`src/rtl/dma_pcie_c2h_byp_out_sched.sv`:
```
// Credit-gated round-robin scheduler for the C2H descriptor bypass-out port.
// One descriptor per cycle, 1-cycle registered latency; credits are the only flow control.
`ifndef QID_WIDTH
`define QID_WIDTH 11
`endif

module dma_pcie_c2h_byp_out_sched #(
  parameter int QID_W    = `QID_WIDTH,
  parameter int CRDT_MAX = 16,
  parameter int CRDT_W   = 5
) (
  input  logic                  clk,
  input  logic                  rst,
  input  logic [3:0]            cfg_chn_en,
  input  logic [3:0]            req_vld,
  output logic [3:0]            req_rdy,
  input  logic [4*64-1:0]       req_dsc,
  input  logic [4*QID_W-1:0]    req_qid,
  input  logic [4*16-1:0]       req_cidx,
  input  logic [3:0]            req_wbi,
  input  logic [3:0]            req_wbi_chk,
  input  logic [3:0]            req_last,
  input  logic [3:0]            req_lsiz,
  output logic [63:0]           byp_out_dsc,
  output logic [QID_W-1:0]      byp_out_qid,
  output logic                  byp_out_wbi,
  output logic                  byp_out_wbi_chk,
  output logic [15:0]           byp_out_cidx,
  output logic                  byp_out_last,
  output logic                  byp_out_lsiz,
  output logic [1:0]            byp_out_chn,
  output logic                  byp_out_vld,
  input  logic [1:0]            byp_out_crdt_chn,
  input  logic                  byp_out_crdt,
  output logic [4*CRDT_W-1:0]   crdt_cnt,
  output logic                  err_crdt_ovf
);

  logic [3:0][CRDT_W-1:0] crdt_q, crdt_d;
  logic [1:0]             rr_q, rr_d;
  logic                   err_q, err_d;
  logic                   vld_q, vld_d;
  logic [63:0]            dsc_q, dsc_d;
  logic [QID_W-1:0]       qid_q, qid_d;
  logic [15:0]            cidx_q, cidx_d;
  logic                   wbi_q, wbi_d;
  logic                   wbi_chk_q, wbi_chk_d;
  logic                   last_q, last_d;
  logic                   lsiz_q, lsiz_d;
  logic [1:0]             chn_q, chn_d;

  logic [3:0] elig;
  logic [1:0] idx;
  logic [1:0] win;
  logic       win_vld;

  // Eligibility uses registered credit counts only, so a returned credit counts next cycle.
  always_comb begin
    elig    = '0;
    idx     = '0;
    win     = '0;
    win_vld = 1'b0;
    req_rdy = '0;
    for (int c = 0; c < 4; c++) begin
      elig[c] = req_vld[c] & cfg_chn_en[c] & (crdt_q[c] != '0);
    end
    for (int i = 0; i < 4; i++) begin
      idx = rr_q + 2'(i);
      if (!win_vld && elig[idx]) begin
        win_vld = 1'b1;
        win     = idx;
      end
    end
    if (win_vld) req_rdy[win] = 1'b1;
  end

  always_comb begin
    crdt_d = crdt_q;
    err_d  = err_q;
    rr_d   = rr_q;
    for (int c = 0; c < 4; c++) begin
      logic inc, dec;
      inc = byp_out_crdt & (byp_out_crdt_chn == 2'(c));
      dec = win_vld & (win == 2'(c));
      if (inc && !dec) begin
        if (crdt_q[c] == CRDT_W'(CRDT_MAX)) err_d = 1'b1;
        else                               crdt_d[c] = crdt_q[c] + CRDT_W'(1);
      end else if (dec && !inc) begin
        crdt_d[c] = crdt_q[c] - CRDT_W'(1);
      end
    end
    if (win_vld) rr_d = win + 2'd1;
  end

  // Output data registers hold their last value when nothing is issued.
  always_comb begin
    vld_d     = win_vld;
    dsc_d     = dsc_q;
    qid_d     = qid_q;
    cidx_d    = cidx_q;
    wbi_d     = wbi_q;
    wbi_chk_d = wbi_chk_q;
    last_d    = last_q;
    lsiz_d    = lsiz_q;
    chn_d     = chn_q;
    if (win_vld) begin
      dsc_d     = req_dsc[win*64 +: 64];
      qid_d     = req_qid[win*QID_W +: QID_W];
      cidx_d    = req_cidx[win*16 +: 16];
      wbi_d     = req_wbi[win];
      wbi_chk_d = req_wbi_chk[win];
      last_d    = req_last[win];
      lsiz_d    = req_lsiz[win];
      chn_d     = win;
    end
  end

  always_ff @(posedge clk or posedge rst) begin
    if (rst) begin
      crdt_q    <= '0;
      rr_q      <= '0;
      err_q     <= 1'b0;
      vld_q     <= 1'b0;
      dsc_q     <= '0;
      qid_q     <= '0;
      cidx_q    <= '0;
      wbi_q     <= 1'b0;
      wbi_chk_q <= 1'b0;
      last_q    <= 1'b0;
      lsiz_q    <= 1'b0;
      chn_q     <= '0;
    end else begin
      crdt_q    <= crdt_d;
      rr_q      <= rr_d;
      err_q     <= err_d;
      vld_q     <= vld_d;
      dsc_q     <= dsc_d;
      qid_q     <= qid_d;
      cidx_q    <= cidx_d;
      wbi_q     <= wbi_d;
      wbi_chk_q <= wbi_chk_d;
      last_q    <= last_d;
      lsiz_q    <= lsiz_d;
      chn_q     <= chn_d;
    end
  end

  assign byp_out_vld     = vld_q;
  assign byp_out_dsc     = dsc_q;
  assign byp_out_qid     = qid_q;
  assign byp_out_cidx    = cidx_q;
  assign byp_out_wbi     = wbi_q;
  assign byp_out_wbi_chk = wbi_chk_q;
  assign byp_out_last    = last_q;
  assign byp_out_lsiz    = lsiz_q;
  assign byp_out_chn     = chn_q;
  assign crdt_cnt        = crdt_q;
  assign err_crdt_ovf    = err_q;

endmodule

```
`config.mk`:
```
export PLATFORM = ihp-sg13g2
export DESIGN_NAME = dma_pcie_c2h_byp_out_sched
export DESIGN_NICKNAME = d
export VERILOG_FILES = /design/src/rtl/dma_pcie_c2h_byp_out_sched.sv
export SDC_FILE = /design/constraint.sdc
export NUM_CORES = 1
export LEC_CHECK = 0
export BUFFER_PORTS_ARGS = -buffer_cell sg13g2_buf_2
export CAP_MARGIN = 20
export CORE_UTILIZATION = 47
export DETAILED_ROUTE_END_ITERATION = 8
export MAX_ROUTING_LAYER = Metal4
export PLACE_DENSITY = 0.82
export SLEW_MARGIN = 25
export SYNTH_ARGS = -nofsm -noshare
export SYNTH_HDL_FRONTEND = slang
export SYNTH_SLANG_ARGS = --single-unit
```
`constraint.sdc`:
```
create_clock -name clk -period 3.2 [get_ports clk]
set_input_delay 0.64 -clock clk [delete_from_list [all_inputs] [get_ports clk]]
set_output_delay 0.64 -clock clk [all_outputs]
set_load 0.02 [all_outputs]
```
==> metrics.csv, run 1 <==
stage;metric;value;unit
outcome;status;finished, violations left;
outcome;violated checks;fanout limit;
sta;Max Clk Rate;378;MHz
sta;worst clock skew;9.87;ps
clocking;H-tree depth;5;
clocking;Post-CTS Setup Bufs;0;
clocking;Worst-Skew Late Latency;370;ps
yosys;leading area contributor after synthesis;dfrbpq_1;
sta;final setup fails;0;
yosys;top cells by area, synth;dfrbpq_1 40%, mux2_1 12%, a221oi_1 9.9%;
yosys;Compound-Gate Fraction of Synth Area;19.0;%
power_and_ir_drop;Switching Fraction;30.9;%
sta;RSZ-0062 raised after global routing;false;
critical_path;CP startpoint kind;flip-flop;
final_layout;fin nets;1915;
sta;post-layout min period;2640;ps
drt;drc violations;0;
yosys;Synth Warn #;1;
critical_path;FF-to-FF path depth;11;
yosys;top_reg_cell synth;dfrbpq_1;
critical_path;Worst setup EP type;output port;
global_routing;largest net degree at the start of global routing;17;
drt;drt total wl;46700;um
global_routing;first-pass GRT wire length;69100;um
sta;Fin. Hold Viols;0;
yosys;register area share after synthesis;40.4;%
die;Cell Rows;46;
final_layout;Area Overhead vs Synth;40.9;%
die;die area;0.0449;mm2
clocking;Reg clk slew, reported paths;20;ps
critical_path;worst path arrival time;2000;ps
yosys;post-synthesis sequential element count;121;
power_and_ir_drop;VDD IR max;4.38;mV
power_and_ir_drop;Switch Pwr;0.00249;W
clocking;CTS Buffer Depth;3;
critical_path;setup slack, reg-to-reg;790;ps
yosys;Synth Area per Inst;16.0;um2
drt;vias post-DR;9119;
final_layout;register area;0.00593;mm2
placement;DP Wirelength;39200;um
global_routing;Remaining Overflow, GRT;0;
power_and_ir_drop;total power draw;0.00807;W
global_routing;number of global-route vias before repair;9577;
critical_path;critical path class;flip-flop to output port;
power_and_ir_drop;Pint;0.00558;W
yosys;list of most frequent post-synthesis cells;121 x dfrbpq_1, 107 x inv_1, 100 x a221oi_1, 100 x mux2_1, 86 x o21ai_1;
power_and_ir_drop;clock network power share;25.8;%
die;die height;212;um
global_routing;initial antenna violation count;0;
critical_path;r2r startpoint;crdt_cnt[10]$_DFFE_PP0P_;
drt;1st-pass router iterations;4;
yosys;xor/xnor share of the synthesized area;1.78;%
clocking;cts bufs inserted;49;
yosys;mapped cell area;0.0147;mm2
yosys;most frequent cell after synthesis;dfrbpq_1;
clocking;Resize count post-CTS;0;
job;maxcap violations;0;
final_layout;Ant. Diodes;0;
die;Boundary Pins;516;
power_and_ir_drop;Combinational Power Share;33.6;%
clocking;TritonCTS sink count;121;
yosys;main combinational cell family by area after synthesis;compound AO/OA/AOI/OAI gates;
yosys;area share of the largest cell type after synthesis;40.4;%
critical_path;Critical Path RT;2560;ps
clocking;CTS tree;done;
final_layout;fill count;1478;
critical_path;worst reg2reg path endpoint;byp_out_cidx[14]$_DFFE_PP0P_;
yosys;Yosys cell types;36;
power_and_ir_drop;leakage power;795;nW
sta;Worst-Margin Slew;403;ps
worst_hold_path;Hold Path End;byp_out_dsc[18]$_DFFE_PP0P_;
yosys;Post-Syn Instances;917;
sta;max-slew violations;0;
worst_hold_path;Hold WC Path Type;flip-flop to flip-flop;
drt;vias per cell;5.97;
yosys;multiplexer share of the synthesized area;12.4;%
sta;max-fanout violation count;1;
placement;number of I/O port buffers;515;
sta;period utilisation layout;82.6;%
drt;post-route ant nets;0;
die;Tap Cells;0;
global_routing;Tot GR Track Use;18.6;%
power_and_ir_drop;Reg power frac;40.6;%
yosys;simple-gate share of the synthesized area;14.9;%
die;DIE WIDTH;212;um
placement;gpl congestion;0.823;
power_and_ir_drop;pwr/cell area;390;mW/mm2
yosys;Syn Nets;1310;
sta;Slew HR;83.9;%
worst_hold_path;worst hold path startpoint;byp_out_dsc[18]$_DFFE_PP0P_;
critical_path;CP max FO;8;
drt;DRT iter0 DRCs;572;
final_layout;share of layout cells above drive strength 1;38.0;%
clocking;hold buffer count at cts;0;
clocking;CTS Root Cell;buf_8;
sta;Setup TNS Final;0;ps
drt;drt wl/cell;30.6;um
die;Core Box Area;0.0306;mm2
die;Initial Utilization;48.0;%
worst_hold_path;worst hold stages;2;
final_layout;multi-input logic area;0.00706;mm2
-- power by group through the flow --
stage	Sequential, W	Combinational, W	Clock (W)
5_1_grt	0.00333	0.00294	0.00218
2_1_floorplan	0.00357	0.00141	0
3_3_place_gp	0.00326	0.00265	0
6_report	0.00327	0.00271	0.00208
4_1_cts	0.00327	0.00271	0.00209
3_5_place_dp	0.00328	0.00270	0
-- layout make-up --
| cell class | count | area share (%) |
|---|---|---|
| Inverter | 108 | 2.87 |
| Clock buffer | 49 | 7.27 |
| Sequential cell | 121 | 28.6 |
| Clock inverter | 7 | 0.184 |
| Timing Repair Buffer | 637 | 26.9 |
| Multi-Input combinational cell | 605 | 34.1 |
-- layout by cell type, fill, tap and decap left out, types with 6 or more instances in the layout --
master	count
xnor2_1	11
a21o_1	6
a22oi_1	30
mux2_1	100
buf_16	16
dfrbpq_1	121
a21oi_1	11
buf_2	520
xor2_1	7
a221oi_1	100
inv_1	114
nand2_1	39
nor3_1	7
nor2_1	79
o21ai_1	86
buf_8	33
nand2b_1	73
and2_1	9
buf_1	116
and3_1	6
-- sequential cells by signal, summed over array words and instances, names as in the netlist --
| signal | cells |
|---|---|
| byp_out_vld | 1 |
| crdt_cnt | 20 |
| rr_q | 2 |
| byp_out_lsiz | 1 |
| byp_out_wbi | 1 |
| byp_out_qid | 11 |
| byp_out_chn | 2 |
| byp_out_last | 1 |
| err_crdt_ovf | 1 |
| byp_out_wbi_chk | 1 |
| byp_out_dsc | 64 |
| byp_out_cidx | 16 |
-- stage by stage --
step	utilization, %	std cells	area [um2]	setup WS, ps	hold slack [ps]
after floorplan	-	917	14700	280	334
after global placement	62.5	1471	19200	708	283
after detailed placement	62.5	1471	19200	624	288
after CTS	67.6	1527	20700	561	295
after global routing	67.6	1527	20700	377	306
final	67.6	1527	20700	556	294
-- cells by family after synthesis --
logic type | after synthesis
AO/OA/AOI/OAI | 237
XOR/XNOR | 18
buffers and inverters | 191
flip-flops | 121
multiplexers | 100
AND/OR/NAND/NOR | 250
-- layer usage --
layer	vias to the layer above	routed length, um	track usage (%)
Metal4	0	2010	0.463
Metal5	-	0	-
Metal2	4279	23100	32.7
Metal3	286	21600	21.8
Metal1	4554	-	-
-- critical path, stage by stage (launching register included) --
cell	delay (ps)
dfrbpq_1	240
nor4_2	330
a21o_2	240
a221oi_1	60
o21ai_1	360
nand2_2	250
inv_4	60
buf_2	100
-- worst max path at each step --
stage	cells past startpoint	from	endpoint	slack, ps
2_1_floorplan	1	rst	byp_out_chn[0]$_DFFE_PP0P_	280
3_3_place_gp	11	cfg_chn_en[3]	byp_out_cidx[7]$_DFFE_PP0P_	710
3_5_place_dp	11	cfg_chn_en[1]	byp_out_dsc[56]$_DFFE_PP0P_	620
4_1_cts	7	crdt_cnt[10]$_DFFE_PP0P_	req_rdy[0]	560
5_1_grt	7	crdt_cnt[10]$_DFFE_PP0P_	req_rdy[0]	380
6_report	7	crdt_cnt[10]$_DFFE_PP0P_	req_rdy[0]	560
Power figures use the tool's default switching activity.
==> run 2: changes to the inputs <==
clock period = 2.6 ns   (was 3.2 ns; I/O delays follow)
==> run 2 against run 1 <==
The run still ends with fanout limit unresolved. Worst hold slack improved by 1.3 ps. Clock skew fell by 2.2 ps. Count of clock-buffer cells in the layout unchanged. Clock power increased by 23%. Sequential power up 23%. Sequential cell count stayed put. Register-to-register slack got worse by 510 ps. Design area grew 1.3%. Routed wire length fell by 0.52%. Sequential share of layout area is 0.36 points lower. Largest cell class unchanged.
==> metrics.csv, run 2 (synthesis results as in run 1) <==
stage;metric;value;unit
critical_path;worst path arrival time;1920;ps
sta;max-slew violations;0;
critical_path;CP max FO;8;
global_routing;initial antenna violation count;0;
clocking;TritonCTS sink count;121;
critical_path;Worst setup EP type;output port;
drt;vias post-DR;9124;
die;Core Box Area;0.0306;mm2
critical_path;critical path class;flip-flop to output port;
final_layout;post-layout util;68.4;%
die;Tap Cells;0;
clocking;Post-CTS Setup Bufs;0;
critical_path;Critical Path RT;2080;ps
global_routing;largest net degree at the start of global routing;17;
clocking;CTS Root Cell;buf_8;
final_layout;Area Overhead vs Synth;42.7;%
clocking;hold buffer count at cts;0;
clocking;Worst-Skew Late Latency;370;ps
worst_hold_path;Hold WC Path Type;flip-flop to flip-flop;
final_layout;share of layout cells above drive strength 1;38.4;%
sta;Slew HR;85.0;%
global_routing;number of global-route vias before repair;9662;
drt;drt wl/cell;30.0;um
sta;Setup TNS Final;0;ps
clocking;CTS tree;done;
global_routing;Remaining Overflow, GRT;0;
critical_path;cell breakdown of the critical path;nor4_1 > a21oi_2 > o21ai_1 > a22oi_1 > nor2_1 > buf_2;
outcome;status;finished, violations left;
clocking;cts bufs inserted;49;
job;maxcap violations;0;
die;Initial Utilization;48.0;%
drt;post-route ant nets;0;
placement;number of I/O port buffers;515;
die;Cell Rows;46;
clocking;Reg clk slew, reported paths;20;ps
power_and_ir_drop;leakage power;786;nW
drt;drc violations;0;
power_and_ir_drop;pwr/cell area;476;mW/mm2
sta;Worst-Margin Slew;376;ps
outcome;violated checks;fanout limit;
critical_path;setup slack, reg-to-reg;280;ps
final_layout;fin nets;1938;
sta;final setup fails;0;
drt;DRT iter0 DRCs;617;
final_layout;most common cell after layout, fill and taps aside;buf_2;
power_and_ir_drop;total power draw;0.00997;W
placement;gpl congestion;0.816;
clocking;Resize count post-CTS;0;
drt;1st-pass router iterations;5;
global_routing;Tot GR Track Use;18.5;%
sta;max-fanout violation count;1;
clocking;H-tree depth;5;
critical_path;slowest stage cell, crit path;nor4_1;
sta;worst clock skew;7.72;ps
critical_path;slowest stage delay, CP;360;ps
die;die area;0.0449;mm2
drt;vias per cell;5.89;
critical_path;CP startpoint kind;flip-flop;
global_routing;first-pass GRT wire length;68800;um
sta;post-layout min period;2440;ps
placement;DP Wirelength;39000;um
sta;Max Clk Rate;409;MHz
final_layout;commonest non-fill, non-tap cells in the layout;527 x buf_2, 126 x buf_1, 121 x dfrbpq_1;
die;DIE WIDTH;212;um
final_layout;Ant. Diodes;0;
die;Boundary Pins;516;
sta;Fin. Hold Viols;0;
sta;RSZ-0062 raised after global routing;false;
sta;period utilisation layout;94.0;%
clocking;CTS Buffer Depth;3;
drt;drt total wl;46400;um
power_and_ir_drop;VDD IR max;13.6;mV
die;die height;212;um
final_layout;max reg flops;64;
## run 2: changes by cell type in the layout (fill, tap and decap cells not counted), sizes merged
cell and delta:
buf +23
## run 2: worst paths after layout
kind                                                   from                     endpoint  cells past startpoint
min in group asynchronous                               rst      byp_out_wbi$_DFFE_PP0P_                      2
worst min-delay path            byp_out_cidx[8]$_DFFE_PP0P_  byp_out_cidx[8]$_DFFE_PP0P_                      2
worst min register to register  byp_out_cidx[8]$_DFFE_PP0P_  byp_out_cidx[8]$_DFFE_PP0P_                      2
worst max register to register     crdt_cnt[15]$_DFFE_PP0P_  byp_out_dsc[24]$_DFFE_PP0P_                     12
max in group asynchronous                               rst   byp_out_qid[4]$_DFFE_PP0P_                      5
worst max-delay path               crdt_cnt[15]$_DFFE_PP0P_                   req_rdy[2]                      6
## run 2: metal layers
layer / up-vias / wire length, um / global-route usage [%] / part of all wire [%]
Metal1: 4600 / - / - / -
Metal2: 4250 / 23000 / 32.0 / 50
Metal3: 274 / 21600 / 22.1 / 47
Metal4: 0 / 1770 / 0.513 / 3.8
Metal5: - / 0 / - / 0
## run 2: stage by stage
stage,worst slack [ps],area [um2],std cells,hold slack [ps]
final,156,21000,1550,296
after CTS,43.2,20900,1548,297
after floorplan,699,14700,917,334
after global placement,369,19400,1489,284
after detailed placement,21.4,19400,1492,288
after global routing,12.5,21000,1550,309
## run 2: critical path: cells and delay by family, from the launching register on
family                 cells  cell delay, ps
DFF                        1             240
buffers and inverters      1             180
AOI/OAI and AO/OA          3             520
and+or+nand+nor            2             620
## run 2: final cells by class
| class | instances | area [um2] |
|---|---|---|
| clock buffer | 49 | 1500 |
| clock inverter | 7 | 38.1 |
| timing repair buffer | 660 | 5830 |
| inverter | 108 | 595 |
| sequential | 121 | 5930 |
| fill | 1449 | 9670 |
| multi-input combinational | 605 | 7060 |
## run 2: where the power goes
part | switching [W] | internal, W
Combinational | 0.00195 | 0.00146
Sequential | 0.000385 | 0.00363
Clock | 0.000718 | 0.00183
Total | 0.00305 | 0.00692
